## src/rtl/timepulse_gen.sv

```systemverilog
// Master timing generator: prescaled sub-phases, one-hot time pulses, RT/WT/CT/EOT strobes,
// overflow sampling and run / stop-at-end / instruction-step / phase-step control.
module timepulse_gen #(
    parameter int NPULSE = 12,
    parameter int PHASES = 4,
    parameter int DIV    = 2,
    parameter int OVF_T  = 10,
    parameter int CNTW   = 16
) (
    input  logic                       CLOCK,
    input  logic                       SIM_RST,
    input  logic                       GOJAM,
    input  logic [1:0]                 MODE,
    input  logic                       STEP,
    input  logic                       WL15,
    input  logic                       WL16,
    output logic [NPULSE-1:0]          T,
    output logic [$clog2(NPULSE)-1:0]  TIDX,
    output logic [PHASES-1:0]          PHS,
    output logic                       RT,
    output logic                       WT,
    output logic                       CT,
    output logic                       EOT,
    output logic                       STOP,
    output logic                       OVF,
    output logic                       UNF,
    output logic [CNTW-1:0]            MCTCNT
);

    localparam int TW = $clog2(NPULSE);
    localparam int PW = $clog2(PHASES);
    localparam int CW = (DIV > 1) ? $clog2(DIV) : 1;

    logic [CW-1:0] cnt;
    logic [PW-1:0] p, p_nxt;
    logic [TW-1:0] t, t_nxt;
    logic          restart;
    logic          armed;
    logic          last_phase, last_pulse, tick, mct_end, hold, ovf_slot;
    logic          step_rel, release_now;

    assign last_phase = (p == PW'(PHASES - 1));
    assign last_pulse = (t == TW'(NPULSE - 1));
    assign tick       = (cnt == CW'(DIV - 1)) && !STOP;
    assign mct_end    = tick && last_phase && last_pulse && !restart;
    assign ovf_slot   = tick && last_phase && (t == TW'(OVF_T - 1));

    // The restart tick always advances so T01 is reached regardless of MODE.
    assign hold = tick && !restart &&
                  ((MODE == 2'b11) ||
                   (((MODE == 2'b01) || (MODE == 2'b10)) && last_phase && last_pulse));

    assign step_rel    = STOP && MODE[1] && STEP && armed;
    assign release_now = STOP && ((MODE == 2'b00) || step_rel);

    assign p_nxt = last_phase ? '0 : p + PW'(1);
    assign t_nxt = !last_phase ? t : (last_pulse ? '0 : t + TW'(1));

    assign T    = NPULSE'(1) << t;
    assign PHS  = PHASES'(1) << p;
    assign TIDX = t;

    always_ff @(posedge CLOCK or posedge SIM_RST) begin
        if (SIM_RST) begin
            cnt     <= '0;
            p       <= PW'(PHASES - 1);
            t       <= TW'(NPULSE - 1);
            restart <= 1'b1;
            STOP    <= 1'b0;
            RT      <= 1'b0;
            WT      <= 1'b0;
            CT      <= 1'b0;
            EOT     <= 1'b0;
            OVF     <= 1'b0;
            UNF     <= 1'b0;
            MCTCNT  <= '0;
        end else if (GOJAM) begin
            cnt     <= '0;
            p       <= PW'(PHASES - 1);
            t       <= TW'(NPULSE - 1);
            restart <= 1'b1;
            STOP    <= 1'b0;
            RT      <= 1'b0;
            WT      <= 1'b0;
            CT      <= 1'b0;
            EOT     <= 1'b0;
            OVF     <= 1'b0;
            UNF     <= 1'b0;
        end else begin
            RT  <= tick && (p == '0);
            WT  <= tick && (p == PW'(1));
            CT  <= tick && last_phase;
            EOT <= mct_end;
            OVF <= ovf_slot && WL15 && !WL16;
            UNF <= ovf_slot && !WL15 && WL16;
            if (mct_end)
                MCTCNT <= MCTCNT + CNTW'(1);

            if (release_now) begin
                p    <= p_nxt;
                t    <= t_nxt;
                cnt  <= '0;
                STOP <= 1'b0;
            end else if (STOP) begin
                cnt <= '0;
            end else if (tick) begin
                cnt     <= '0;
                restart <= 1'b0;
                if (hold) begin
                    STOP <= 1'b1;
                end else begin
                    p <= p_nxt;
                    t <= t_nxt;
                end
            end else begin
                cnt <= cnt + CW'(1);
            end
        end
    end

    // A held STEP may release only once; it must drop for a clock to re-arm.
    always_ff @(posedge CLOCK or posedge SIM_RST) begin
        if (SIM_RST)
            armed <= 1'b0;
        else if (!STEP)
            armed <= 1'b1;
        else if (step_rel && !GOJAM)
            armed <= 1'b0;
    end

endmodule

```

## config.mk

```make
export PLATFORM = ihp-sg13g2
export DESIGN_NAME = timepulse_gen
export DESIGN_NICKNAME = d
export VERILOG_FILES = /design/src/rtl/timepulse_gen.sv
export SDC_FILE = /design/constraint.sdc
export NUM_CORES = 1
export LEC_CHECK = 0
export CAP_MARGIN = 0
export CORE_AREA = 18 18 96 99
export CTS_CLUSTER_SIZE = 5
export DETAILED_ROUTE_END_ITERATION = 7
export DIE_AREA = 0 0 114 117
export DONT_BUFFER_PORTS = 1
export GPL_ROUTABILITY_DRIVEN = 0
export PLACE_DENSITY = 0.66
export SYNTH_ARGS = -nofsm -noshare
export SYNTH_HDL_FRONTEND = slang
export SYNTH_SLANG_ARGS = --single-unit
```

## constraint.sdc

```tcl
create_clock -name CLOCK -period 1.7 [get_ports CLOCK]
set_input_delay 0.34 -clock CLOCK [delete_from_list [all_inputs] [get_ports CLOCK]]
set_output_delay 0.34 -clock CLOCK [all_outputs]
set_load 0.01 [all_outputs]
```

## ihp-sg13g2_excerpts/config.mk

```make
# Excerpt of ihp-sg13g2/config.mk
# The design's config.mk overrides what is set with ?=.
export DONT_USE_CELLS += \
sg13g2_lgcp_1 \
sg13g2_sighold \
sg13g2_slgcp_1 \
sg13g2_dfrbp_2
export MIN_ROUTING_LAYER    ?= Metal2
export MAX_ROUTING_LAYER    ?= Metal5
```

## ihp-sg13g2_excerpts/tech.lef

```lef
# Excerpt of ihp-sg13g2/lef/sg13g2_tech.lef
LAYER Metal2
  TYPE ROUTING ;
  DIRECTION VERTICAL ;
  PITCH 0.48 ;
  WIDTH 0.20 ;
END Metal2
LAYER Metal3
  TYPE ROUTING ;
  DIRECTION HORIZONTAL ;
  PITCH 0.42 ;
  WIDTH 0.20 ;
END Metal3
LAYER Metal4
  TYPE ROUTING ;
  DIRECTION VERTICAL ;
  PITCH 0.48 ;
  WIDTH 0.20 ;
END Metal4
LAYER Metal5
  TYPE ROUTING ;
  DIRECTION HORIZONTAL ;
  PITCH 0.42 ;
  WIDTH 0.20 ;
END Metal5
# Excerpt of ihp-sg13g2/lef/sg13g2_stdcell.lef
SITE CoreSite
  CLASS CORE ;
  SIZE 0.48 BY 3.78 ;
END CoreSite
```

## ihp-sg13g2_excerpts/setRC.tcl

```tcl
# Excerpt of ihp-sg13g2/setRC.tcl
# kohm/um and pF/um, for estimates until the routed wires are extracted.
set_layer_rc -layer Metal2 -resistance 2.53519E-03 -capacitance 1.69121E-04
set_layer_rc -layer Metal3 -resistance 1.54329E-03 -capacitance 1.82832E-04
set_layer_rc -layer Metal4 -resistance 6.31424E-04 -capacitance 1.66454E-04
set_layer_rc -layer Metal5 -resistance 6.84051E-04 -capacitance 8.57431E-05
set_wire_rc -signal -resistance 2.07259E-03 -capacitance 1.73072E-04
set_wire_rc -clock -resistance 2.48603E-03 -capacitance 1.44812E-04
```

## ihp-sg13g2_excerpts/cells.lib

```liberty
/* Parts of the Liberty data used for synthesis and timing (excerpt, values as in the source). It
   holds, for a selection of cell families, the type with the most instances after synthesis (run
   1). It also covers part of the worst setup path after layout (run 1). Delay tables are given for
   some arcs of that path, cut to the rows and columns near its slews and loads. Where several
   tables fit an arc's edges, the slowest sets its delay; tables that set no delay on this path are
   left out. Everything else is left out. */
/* ihp-sg13g2/lib/sg13g2_stdcell_typ_1p20V_25C.lib */
library (sg13g2_stdcell_typ_1p20V_25C) {
  delay_model : table_lookup;
  capacitive_load_unit (1,pf);
  leakage_power_unit : "1pW";
  time_unit : "1ns";
  voltage_unit : "1V";
  input_threshold_pct_fall : 50;
  input_threshold_pct_rise : 50;
  nom_temperature : 25;
  nom_voltage : 1.2;
  output_threshold_pct_fall : 50;
  output_threshold_pct_rise : 50;
  slew_lower_threshold_pct_fall : 20;
  slew_lower_threshold_pct_rise : 20;
  slew_upper_threshold_pct_fall : 80;
  slew_upper_threshold_pct_rise : 80;
  operating_conditions (sg13g2_stdcell_typ_1p20V_25C) {
    process : 1;
    temperature : 25;
    voltage : 1.2;
  }
  lu_table_template (TIMING_DELAY_7x7ds1) {
    variable_1 : input_net_transition;
    variable_2 : total_output_net_capacitance;
  }
  cell (sg13g2_buf_1) {
    area : 7.2576;
    pin (X) {
      direction : "output";
      function : "A";
      timing () {
        related_pin : "A";
        timing_sense : positive_unate;
        timing_type : combinational;
        cell_rise (TIMING_DELAY_7x7ds1) {
          index_1 ("0.174, 0.3294");
          index_2 ("0.0234, 0.039, 0.0648");
          values ( \
            "0.170779, 0.214343, 0.286279", \
            "0.202704, 0.246186, 0.317797" \
          );
        }
      }
    }
    pin (A) {
      direction : "input";
      capacitance : 0.00226339;
      rise_capacitance : 0.00229273;
      fall_capacitance : 0.00223405;
    }
  }
  cell (sg13g2_dfrbpq_1) {
    area : 48.9888;
    cell_leakage_power : 510.516;
    pin (Q) {
      direction : "output";
      function : "IQ";
    }
    pin (CLK) {
      direction : "input";
      capacitance : 0.00276968;
      rise_capacitance : 0.00296935;
      fall_capacitance : 0.00253673;
    }
    pin (D) {
      direction : "input";
      capacitance : 0.00141962;
      rise_capacitance : 0.00140953;
      fall_capacitance : 0.00142972;
    }
    pin (RESET_B) {
      direction : "input";
      capacitance : 0.00508666;
      rise_capacitance : 0.00509659;
      fall_capacitance : 0.00507838;
    }
    ff (IQ,IQN) {
      clear : "RESET_B'";
      clocked_on : "CLK";
      next_state : "D";
    }
  }
  cell (sg13g2_inv_1) {
    area : 5.4432;
    pin (Y) {
      direction : "output";
      function : "!(A)";
      timing () {
        related_pin : "A";
        timing_sense : negative_unate;
        timing_type : combinational;
        cell_rise (TIMING_DELAY_7x7ds1) {
          index_1 ("0.0186, 0.0966, 0.174");
          index_2 ("0.039, 0.0648");
          values ( \
            "0.128137, 0.199515", \
            "0.172342, 0.243951", \
            "0.211237, 0.285953" \
          );
        }
      }
    }
    pin (A) {
      direction : "input";
      capacitance : 0.00286745;
      rise_capacitance : 0.0029192;
      fall_capacitance : 0.00281571;
    }
  }
  cell (sg13g2_nand2_1) {
    area : 7.2576;
    cell_leakage_power : 81.2456;
    pin (Y) {
      direction : "output";
      function : "!(A*B)";
    }
    pin (A) {
      direction : "input";
      capacitance : 0.00288593;
      rise_capacitance : 0.00292764;
      fall_capacitance : 0.00284422;
    }
    pin (B) {
      direction : "input";
      capacitance : 0.00297812;
      rise_capacitance : 0.00309603;
      fall_capacitance : 0.0028602;
    }
  }
  cell (sg13g2_nor2_1) {
    area : 7.2576;
    cell_leakage_power : 82.9235;
    pin (Y) {
      direction : "output";
      function : "!(A+B)";
    }
    pin (A) {
      direction : "input";
      capacitance : 0.00304068;
      rise_capacitance : 0.00301218;
      fall_capacitance : 0.00306918;
    }
    pin (B) {
      direction : "input";
      capacitance : 0.00291906;
      rise_capacitance : 0.00299277;
      fall_capacitance : 0.00284534;
    }
  }
  cell (sg13g2_or2_1) {
    area : 9.072;
    pin (X) {
      direction : "output";
      function : "(A+B)";
      timing () {
        related_pin : "B";
        timing_sense : positive_unate;
        timing_type : combinational;
        cell_fall (TIMING_DELAY_7x7ds1) {
          index_1 ("0.0186, 0.0966");
          index_2 ("0.001, 0.0234");
          values ( \
            "0.0860163, 0.150795", \
            "0.117977, 0.183621" \
          );
        }
      }
    }
    pin (A) {
      direction : "input";
      capacitance : 0.00246875;
      rise_capacitance : 0.0024593;
      fall_capacitance : 0.00247819;
    }
    pin (B) {
      direction : "input";
      capacitance : 0.00229712;
      rise_capacitance : 0.00234896;
      fall_capacitance : 0.00224527;
    }
  }
  cell (sg13g2_xnor2_1) {
    area : 14.5152;
    cell_leakage_power : 194.767;
    pin (Y) {
      direction : "output";
      function : "!(A^B)";
      timing () {
        related_pin : "B";
        timing_sense : positive_unate;
        timing_type : combinational;
        when : "A";
        cell_fall (TIMING_DELAY_7x7ds1) {
          index_1 ("0.0966, 0.174, 0.3294");
          index_2 ("0.001, 0.0234");
          values ( \
            "0.103958, 0.197621", \
            "0.124748, 0.219568", \
            "0.154555, 0.252014" \
          );
        }
      }
    }
    pin (A) {
      direction : "input";
      capacitance : 0.00562179;
      rise_capacitance : 0.00565498;
      fall_capacitance : 0.0055886;
    }
    pin (B) {
      direction : "input";
      capacitance : 0.00508831;
      rise_capacitance : 0.00510961;
      fall_capacitance : 0.00506701;
    }
  }
}
```

Use of the excerpt's cells after synthesis (run 1)
{"lib_cell": "dfrbpq_1", "n": 32, "area_um2": 1567.6}
{"lib_cell": "nor2_1", "n": 18, "area_um2": 130.6}
{"lib_cell": "nand2_1", "n": 14, "area_um2": 101.6}
{"lib_cell": "xnor2_1", "n": 13, "area_um2": 188.7}
{"lib_cell": "inv_1", "n": 12, "area_um2": 65.3}
{"lib_cell": "or2_1", "n": 3, "area_um2": 27.2}
{"lib_cell": "buf_1", "n": 1, "area_um2": 7.3}
{"lib_cell": "types not in the excerpt (19)", "n": 73, "area_um2": 836.4}
{"lib_cell": "all cells", "n": 166, "area_um2": 2924.8}

Cell delays on the worst setup path of the routed design (run 1)
Extracted parasitics: loads include the wires, and delays are computed at the effective capacitance, not at the whole load.
{"block": "layout_path_start", "path_type": "register to register", "launch_clk_at_ns": 0.2204}
{"lib_cell": "dfrbpq_1", "arc": "CLK to Q", "edges": "rise to fall", "wire_delay_in_ns": 0.0000, "input_slew_ns": 0.0401, "fanout": 7, "output_load_pF": 0.0254, "cell_delay_ns": 0.2237}
{"lib_cell": "or2_1", "arc": "B to X", "edges": "fall to fall", "wire_delay_in_ns": 0.0003, "input_slew_ns": 0.0835, "fanout": 2, "output_load_pF": 0.0081, "cell_delay_ns": 0.1335}
{"lib_cell": "inv_1", "arc": "A to Y", "edges": "fall to rise", "wire_delay_in_ns": 0.0000, "input_slew_ns": 0.0423, "fanout": 7, "output_load_pF": 0.0453, "cell_delay_ns": 0.1586}
{"lib_cell": "nand2_2", "arc": "B to Y", "edges": "rise to fall", "wire_delay_in_ns": 0.0003, "input_slew_ns": 0.1872, "fanout": 2, "output_load_pF": 0.0108, "cell_delay_ns": 0.1008}
{"lib_cell": "nor4_2", "arc": "A to Y", "edges": "fall to rise", "wire_delay_in_ns": 0.0001, "input_slew_ns": 0.0662, "fanout": 5, "output_load_pF": 0.0200, "cell_delay_ns": 0.2407}
{"lib_cell": "buf_1", "arc": "A to X", "edges": "rise to rise", "wire_delay_in_ns": 0.0002, "input_slew_ns": 0.2236, "fanout": 7, "output_load_pF": 0.0299, "cell_delay_ns": 0.1990}
{"lib_cell": "nand4_1", "arc": "D to Y", "edges": "rise to fall", "wire_delay_in_ns": 0.0003, "input_slew_ns": 0.1286, "fanout": 1, "output_load_pF": 0.0063, "cell_delay_ns": 0.1598}
{"lib_cell": "xnor2_1", "arc": "B to Y", "edges": "fall to fall", "wire_delay_in_ns": 0.0000, "input_slew_ns": 0.1183, "fanout": 1, "output_load_pF": 0.0019, "cell_delay_ns": 0.1135}
{"block": "layout_capture", "t_arrival_ns": 1.5513, "required_ns": 1.8033, "setup_slack_ns": 0.2521}

==> out/qor.yml, run 1 <==
status: "complete, no violations"
final-setup-viol-count: 0
fanout_violations: 0
cp_data_arrival_time_ns: 1.55
yosysWarnings: 1
drt_iter0_drc: 49
cts_tree: "done"
placed_cell_area_sq_um: 2890
design_area_sq_um: 3020
gr-total-overflow: 0
rows: 21
rsz0062_at_grt: "no"
crit_family: "simple AND/OR/NAND/NOR gates"
pre_cts_slack_ns: 0.254
track_usage: 0.0565
hold_violations: 0
top_layer_used: "Metal4"
power.leakage_nw: 207
ctsHoldBuffers: 0
dieArea_sq_um: 13300
cp-start-kind: "flip-flop"
clkTransAtPathRegs_ns: 0.04
cts-resized-gates: 0
drtAntennaViolNets: 0
taps: 0
max_cap_violations: 0
detail_route.vias_per_cell: 6.42
tns_ns: 0
min_period_ns: 1.45
synth_area_sq_um: 2920
wl_per_cell_um: 28.5
cts_setup_buffers: 0
synth_seq_cells: 32
grt_start_max_net_pins: 15
dr.pass1.iters: 4
crit_required_ns: 1.80
antennaDiodeCount: 0
drc_errors: 0
post_synth_num_cell_types: 26
synth.top_cells.by_count: "dfrbpq_1 (32), nor2_1 (18), nand2_1 (14), xnor2_1 (13), inv_1 (12)"
syn_nets: 174
metal2_length_mm: 2.73
critPathKind: "reg2reg"
numCtsBuffers: 9
crit_chain: "or2_1 -> inv_1 -> nand2_2 -> nor4_2 -> buf_1 -> nand4_1 -> xnor2_1"
yosysMostFrequentCell: "dfrbpq_1"
drive_above_1_share: 0.0778
layout_setup_ws_ns: 0.252
synth_top_flop_cell: "dfrbpq_1"
dieWidth_um: 114
routed-via-count: 1155
ir_drop_v: 0.00445
syn_avg_cell_area_sq_um: 17.6
tightest_slew_ns: 0.363
critPathMaxStageDelay_ns: 0.24
clk_path_buf_depth: 2
slew_violations: 0
hpwlAfterDp_mm: 4.03
area_growth_pct: 3.35
synth_area_leader_cell: "dfrbpq_1"
cts.sinks: 32
dieHeight_um: 117
fin_crit_sh: 0.852
htreeDepth: 3
io_buffers: 0
largest_register_ffs: 16
max_freq_mhz: 691
grt_pass1_wl_mm: 7.96
grt_pass1_vias: 1176
p_per_area_nw_per_um2: 570
slowest_stage: "nor4_2"
top_register: "MCTCNT"
clk_latency_ns: 0.22
n_fill_cell: 371
metal3_wirelength_mm: 2.35
netlist.area_leader.share: 0.536
antenna_found_initial: 0
dr_wl_metal4_um: 45
synth.area.top_cells: "dfrbpq_1 (54%), xnor2_1 (6.5%), nor2_1 (4.5%)"
start_util: 0.474
root_buffer: "buf_4"
worstPathMaxFanout: 7
postSynthCellCount: 166
wl_mm: 5.13
fp.coreArea_sq_um: 6170
ios: 51
hold_path_class: "in2reg"
cp.buffers_inverters: 2
nets: 190
slew_headroom: 0.855
clock_skew_ns: 0.00499
whs_ns: 0.171
ys_seq_area_frac: 0.536
cp-end-kind: "flip-flop"
## worst paths after layout
check	start	end	slack (ns)	cells after the start
min	GOJAM	TIDX[1]$_DFFE_PP1P_	0.17	1
min in group asynchronous	SIM_RST	p[0]$_DFFE_PP1P_	0.38	1
max in group asynchronous	SIM_RST	MCTCNT[12]$_DFFE_PP0P_	0.87	3
max	p[0]$_DFFE_PP1P_	MCTCNT[8]$_DFFE_PP0P_	0.25	7
min reg2reg	armed$_DFFE_PP0P_	armed$_DFFE_PP0P_	0.31	2
max reg2reg	p[0]$_DFFE_PP1P_	MCTCNT[8]$_DFFE_PP0P_	0.25	7
## layer usage
metal | up-vias | GRT usage
Metal1 | 606 | -
Metal3 | 14 | 0.0875
Metal5 | - | 0
Metal4 | 0 | 0
Metal2 | 535 | 0.144
## cell usage in the layout (no fill, tap or decap)
cell type and n:
o21ai_1 6, nand2_2 1, a21o_1 3, and4_1 1, mux2_1 3, nor4_2 2
or2_1 3, inv_1 12, nor4_1 1, nand2_1 14, xnor2_1 13, nor2_1 18
dfrbpq_1 32, xor2_1 3, or2_2 1, and3_1 3, a21oi_1 11, nor3_1 7
buf_4 9, nand3_1 8, and2_1 9, buf_1 8, buf_2 1, nor2b_1 5
nand2b_1 2, nand4_1 4
## stage by stage
| step | utilization | total power [mW] | cells |
|---|---|---|---|
| final | 0.490 | 1.72 | 180 |
| after global routing | 0.490 | 1.80 | 180 |
| after CTS | 0.490 | 1.74 | 180 |
| after detailed placement | 0.469 | 1.37 | 171 |
| after global placement | 0.469 | 1.36 | 171 |
| after floorplan | - | 1.34 | 166 |
## report_power, final
part	internal (mW)	switching (mW)
clock	0.193	0.174
combinational	0.0837	0.145
sequential	1.08	0.0431
## logic make-up (layout without fill, tap and decap cells)
group / count (synthesis) / after routing / share of synthesized area
xor gates and xnor gates: 16 / 16 / 0.0794
buffers and inverters: 16 / 30 / 0.0565
AOI/OAI and AO/OA: 20 / 20 / 0.0658
and+or+nand+nor: 79 / 79 / 0.244
DFF: 32 / 32 / 0.536
muxes: 3 / 3 / 0.0186
## layout make-up
cell class,count,area [sq um],share of cell area
clock buffer,9,131,0.0432
inverter,12,65.3,0.0216
timing repair buffer,9,67.1,0.0222
multi-input combinational,118,1190,0.394
sequential,32,1570,0.519
(Power assumes the default switching activity.)
==> run 2, diff against run 1 <==
==> constraint.sdc (replaced) <==
create_clock -name CLOCK -period 1.7 [get_ports CLOCK]
set_input_delay 0.085 -clock CLOCK [delete_from_list [all_inputs] [get_ports CLOCK]]
set_output_delay 0.085 -clock CLOCK [all_outputs]
set_load 0.01 [all_outputs]
==> run 2 against run 1 <==
Net effect:
- setup slack better by 0.018 ns
- sequential cell count did not move
- critical path type unchanged
- core utilization up 1.3 points
- hold slack lost 0.15 ns
==> out/qor.yml, run 2 (same netlist as run 1, synthesis figures left out) <==
cp_data_arrival_time_ns: 1.53
ios: 51
max_freq_mhz: 699
numCtsBuffers: 9
area_growth_pct: 6.08
hold_violations: 0
detail_route.vias_per_cell: 6.17
worst-r2r-setup-slack_ns: 0.27
dieWidth_um: 114
crit_required_ns: 1.80
fin_crit_sh: 0.841
dieArea_sq_um: 13300
grt_pass1_vias: 1159
min_period_ns: 1.43
final-setup-viol-count: 0
cts.sinks: 32
cts_tree: "done"
stdcell_count: 185
whs_ns: 0.0251
track_usage: 0.0550
metal2_length_mm: 2.73
clk_latency_ns: 0.22
antennaDiodeCount: 0
fanout_violations: 0
tightest_slew_ns: 0.354
ir_drop_v: 0.00347
r2r_end: "MCTCNT[10]$_DFFE_PP0P_"
startpoint: "TIDX[2]$_DFFE_PP0P_"
fin_util: 0.503
clock_skew_ns: 0.00577
rsz0062_at_grt: "no"
drive_above_1_share: 0.0703
slew_headroom: 0.859
clk_path_buf_depth: 2
start_util: 0.474
cts_setup_buffers: 0
hold_path_class: "in2reg"
taps: 0
drtAntennaViolNets: 0
final_cell_mix: "dfrbpq_1 (32), nor2_1 (18), nand2_1 (14)"
tns_ns: 0
rows: 21
clkTransAtPathRegs_ns: 0.04
grt_start_max_net_pins: 10
slew_violations: 0
root_buffer: "buf_4"
power.leakage_nw: 204
drt_iter0_drc: 41
status: "complete, no violations"
reg2reg_from: "TIDX[2]$_DFFE_PP0P_"
top_register: "MCTCNT"
fp.coreArea_sq_um: 6170
gr-total-overflow: 0
io_buffers: 0
drc_errors: 0
max_cap_violations: 0
final_common_cell: "dfrbpq_1"
critPathKind: "reg2reg"
cp-end-kind: "flip-flop"
hpwlAfterDp_mm: 3.95
metal3_wirelength_mm: 2.20
grt_pass1_wl_mm: 7.83
largest_register_ffs: 16
nets: 195
wl_per_cell_um: 27.2
cp-start-kind: "flip-flop"
reg2reg_depth: 6
routed-via-count: 1141
htreeDepth: 3
worstPathMaxFanout: 8
crit_path_end: "MCTCNT[10]$_DFFE_PP0P_"
dr.pass1.iters: 5
wl_mm: 5.02
p_per_area_nw_per_um2: 553
dp.cells: 171
dieHeight_um: 117
antenna_found_initial: 0
dr_wl_metal4_um: 88
==> run 2: cell types whose count changed in the layout (fill, tap and decap cells not counted) <==
cell / delta
buf_1: +1
dlygate4sd3_1: +5
buf_2: -1
==> run 2: final cells by class <==
cell class | instances | area [sq um]
fill | 358 | 3070
sequential | 32 | 1570
multi-input combinational | 118 | 1190
timing repair buffer | 14 | 147
clock buffer | 9 | 131
inverter | 12 | 65.3
==> run 2: worst min-delay path by stage <==
stage | startpoint | end | slack, ns | depth (start not counted)
global route | GOJAM | TIDX[3]$_DFFE_PP1P_ | 0.01 | 2
global placement | GOJAM | TIDX[1]$_DFFE_PP1P_ | 0.15 | 1
detailed placement | WL15 | UNF$_DFF_PP0_ | 0.15 | 1
floorplan | WL16 | OVF$_DFF_PP0_ | 0.14 | 1
CTS | GOJAM | armed$_DFFE_PP0P_ | 0.02 | 2
finish | GOJAM | armed$_DFFE_PP0P_ | 0.03 | 2
==> run 2: stage by stage <==
stage | power, mW | instance area [sq um] | worst slack, ns
2_1_floorplan | 1.34 | 2920 | 0.398
3_3_place_gp | 1.37 | 2890 | 0.370
3_5_place_dp | 1.37 | 2890 | 0.272
4_1_cts | 1.73 | 3100 | 0.268
5_1_grt | 1.79 | 3100 | 0.131
6_report | 1.72 | 3100 | 0.270
==> run 2: report_power, final <==
group / switching, mW / internal [mW] / total, mW
Clock: 0.161 / 0.193 / 0.354
Sequential: 0.0430 / 1.08 / 1.13
Combinational: 0.145 / 0.0899 / 0.235
Total: 0.349 / 1.37 / 1.72
==> run 2: per-layer routing <==
layer,global-route usage,vias up,part of all wire
Metal1,-,617,-
Metal5,0,-,0
Metal4,0,0,0.018
Metal2,0.141,504,0.54
Metal3,0.0842,20,0.44
==> run 2: critical path: stages, from the launching register on <==
cell and delay [ns]:
dfrbpq_1 0.24, nor4_2 0.21, nand2_2 0.09, nor4_2 0.27, buf_1 0.19, nand4_1 0.18
xnor2_1 0.13
==> run 2: what timing repair did <==
item                                    4_1_cts  5_1_grt
endpoints found under the hold margin         9        0
hold buffers                                  5        0
gates resized for setup                       0        0
endpoints found under the setup margin        0        0
==> run 3, diff against run 2 <==
==> config.mk (replaced) <==
export PLATFORM = ihp-sg13g2
export DESIGN_NAME = timepulse_gen
export DESIGN_NICKNAME = d
export VERILOG_FILES = /design/src/rtl/timepulse_gen.sv
export SDC_FILE = /design/constraint.sdc
export NUM_CORES = 1
export LEC_CHECK = 0
export ABC_AREA = 1
export CAP_MARGIN = 0
export CORE_AREA = 18 18 95 98
export CTS_CLUSTER_SIZE = 5
export DETAILED_ROUTE_END_ITERATION = 7
export DIE_AREA = 0 0 113 116
export DONT_BUFFER_PORTS = 1
export GPL_ROUTABILITY_DRIVEN = 0
export PLACE_DENSITY = 0.68
export SYNTH_ARGS = -nofsm -noshare
export SYNTH_HDL_FRONTEND = slang
export SYNTH_SLANG_ARGS = --single-unit
==> constraint.sdc (replaced) <==
create_clock -name CLOCK -period 1.3 [get_ports CLOCK]
set_input_delay 0.065 -clock CLOCK [delete_from_list [all_inputs] [get_ports CLOCK]]
set_output_delay 0.065 -clock CLOCK [all_outputs]
set_load 0.01 [all_outputs]
==> run 3 against run 2 <==
Net effect:
- routed wire length rose by 13%
- highest routed layer unchanged
- setup slack got worse by 0.19 ns
- clock power rose by 34%
- largest power group unchanged
- combinational power rose by 75%
==> out/qor.yml, run 3 <==
status: "complete, no violations"
ir_drop_v: 0.00359
dieArea_sq_um: 13100
wl_per_cell_um: 24.6
grt_start_max_net_pins: 9
fin_crit_sh: 0.942
clk_path_buf_depth: 2
detail_route.vias_per_cell: 5.72
slew_headroom: 0.875
postSynthCellCount: 173
synth_area_leader_cell: "dfrbpq_1"
gr-total-overflow: 0
cp-end-kind: "primary output"
synth.area.top_cells: "dfrbpq_1 (56%), nand2_1 (6.2%), xnor2_1 (4.6%)"
grt_pass1_vias: 1220
top_register: "MCTCNT"
drc_errors: 0
ios: 51
clock_skew_ns: 0.00496
numCtsBuffers: 9
taps: 0
htreeDepth: 3
grt_pass1_wl_mm: 8.42
track_usage: 0.0603
synth_seq_cells: 32
power.leakage_nw: 164
cts_tree: "done"
antenna_found_initial: 0
syn_nets: 181
synth_area_sq_um: 2820
rows: 20
drtAntennaViolNets: 0
cp_data_arrival_time_ns: 1.16
hpwlAfterDp_mm: 4.24
dieWidth_um: 113
power_mw: 2.37
syn_avg_cell_area_sq_um: 16.3
netlist.area_leader.share: 0.557
io_buffers: 0
rsz0062_at_grt: "yes"
crit_required_ns: 1.24
dieHeight_um: 116
cp-start-kind: "flip-flop"
final_cell_mix: "buf_1 (47), dfrbpq_1 (27), nand2_1 (22)"
final_common_cell: "buf_1"
post_synth_num_cell_types: 26
root_buffer: "buf_4"
wl_mm: 5.69
hold_path_class: "in2reg"
tightest_slew_ns: 0.313
yosysMostFrequentCell: "dfrbpq_1"
routed-via-count: 1321
n_fill_cell: 316
ys_seq_area_frac: 0.557
largest_register_ffs: 16
max_cap_violations: 0
nets: 241
clkTransAtPathRegs_ns: 0.04
clk_latency_ns: 0.22
critPathKind: "reg2out"
final-setup-viol-count: 0
antennaDiodeCount: 0
synth_top_flop_cell: "dfrbpq_1"
synth.top_cells.by_count: "dfrbpq_1 (32), nand2_1 (24), inv_1 (23), nand3_1 (12), nor2_1 (12)"
fanout_violations: 0
yosysWarnings: 1
hold_violations: 0
drt_iter0_drc: 80
max_freq_mhz: 817
fp.coreArea_sq_um: 5770
cts.sinks: 32
slew_violations: 0
dr.pass1.iters: 4
start_util: 0.488
worstPathMaxFanout: 2
area_growth_pct: 20.0
fin_util: 0.586
drive_above_1_share: 0.152
min_period_ns: 1.22
p_per_area_nw_per_um2: 702
## run 3: cell count changes in the layout (fill, tap and decap cells not counted), sizes merged, moves of 5 or more
cell   change
inv       +13
nand2     +12
a21oi      -5
and2       -7
buf       +40
## run 3: worst max-delay path, cell delays in order, from the launching register on
cell and delay (ns):
dfrbpq_2 0.19, buf_1 0.06, buf_1 0.07, buf_1 0.06
buf_1 0.06, buf_1 0.06, buf_1 0.06, buf_1 0.06
buf_1 0.07, buf_1 0.07, buf_1 0.06, buf_1 0.11
## run 3: worst paths after layout
check                      slack [ns]  cells after the start             startpoint                     end
max                              0.08                     11  MCTCNT[3]$_DFFE_PP0P_               MCTCNT[3]
min                              0.07                      3                  GOJAM        p[0]$_DFFE_PP1P_
max reg2reg                      0.08                      8  MCTCNT[2]$_DFFE_PP0P_  MCTCNT[15]$_DFFE_PP0P_
min reg2reg                      0.27                      1          cnt$_DFF_PP0_           cnt$_DFF_PP0_
max in group asynchronous        0.82                      3                SIM_RST            RT$_DFF_PP0_
min in group asynchronous        0.13                      1                SIM_RST     TIDX[1]$_DFFE_PP1P_
## run 3: power by group
group	total, mW	switching, mW	internal (mW)
combinational	0.411	0.266	0.145
sequential	1.49	0.0534	1.43
clock	0.474	0.222	0.252
## run 3: repair_timing
action                     4_1_cts  5_1_grt
hold endpoints to repair        10        0
gates resized for setup          1       14
setup endpoints to repair        3       16
pin swaps                        0       12
hold buffers                     4        0
setup buffers                    0       27
## run 3: final cells by class
cell class | count | area [sq um] | area share
Sequential cell | 32 | 1580 | 0.466
Multi-Input combinational cell | 112 | 1090 | 0.323
Timing Repair Buffer | 53 | 430 | 0.127
Inverter | 25 | 151 | 0.0446
Clock buffer | 9 | 131 | 0.0386
## run 3: layer usage
layer / track usage / vias to the layer above / routed length (um)
Metal1: - / 700 / -
Metal4: 0.000704 / 0 / 126
Metal3: 0.0938 / 28 / 2570
Metal2: 0.152 / 593 / 2990
Metal5: 0 / - / 0
## run 3: stage by stage
step	worst slack, ns	instance area, sq um	TNS (ns)	instances	hold WS [ns]
after detailed placement	0.0158	2940	0	191	0.125
after global routing	-0.0531	3380	-0.180	231	0.0687
after global placement	0.0946	2940	0	191	0.125
final	0.0759	3380	0	231	0.0684
after CTS	0.0190	3140	0	204	0.0339
after floorplan	0.119	2820	0	173	0.118
## run 3: cell families (layout without fill, tap and decap cells)
kind of cell,count (synthesis),count (layout),share of synthesized area
buf+inv,29,87,0.0644
flops,32,32,0.557
simple gates,82,82,0.256
compound gates,17,17,0.0554
xor+xnor,13,13,0.0670
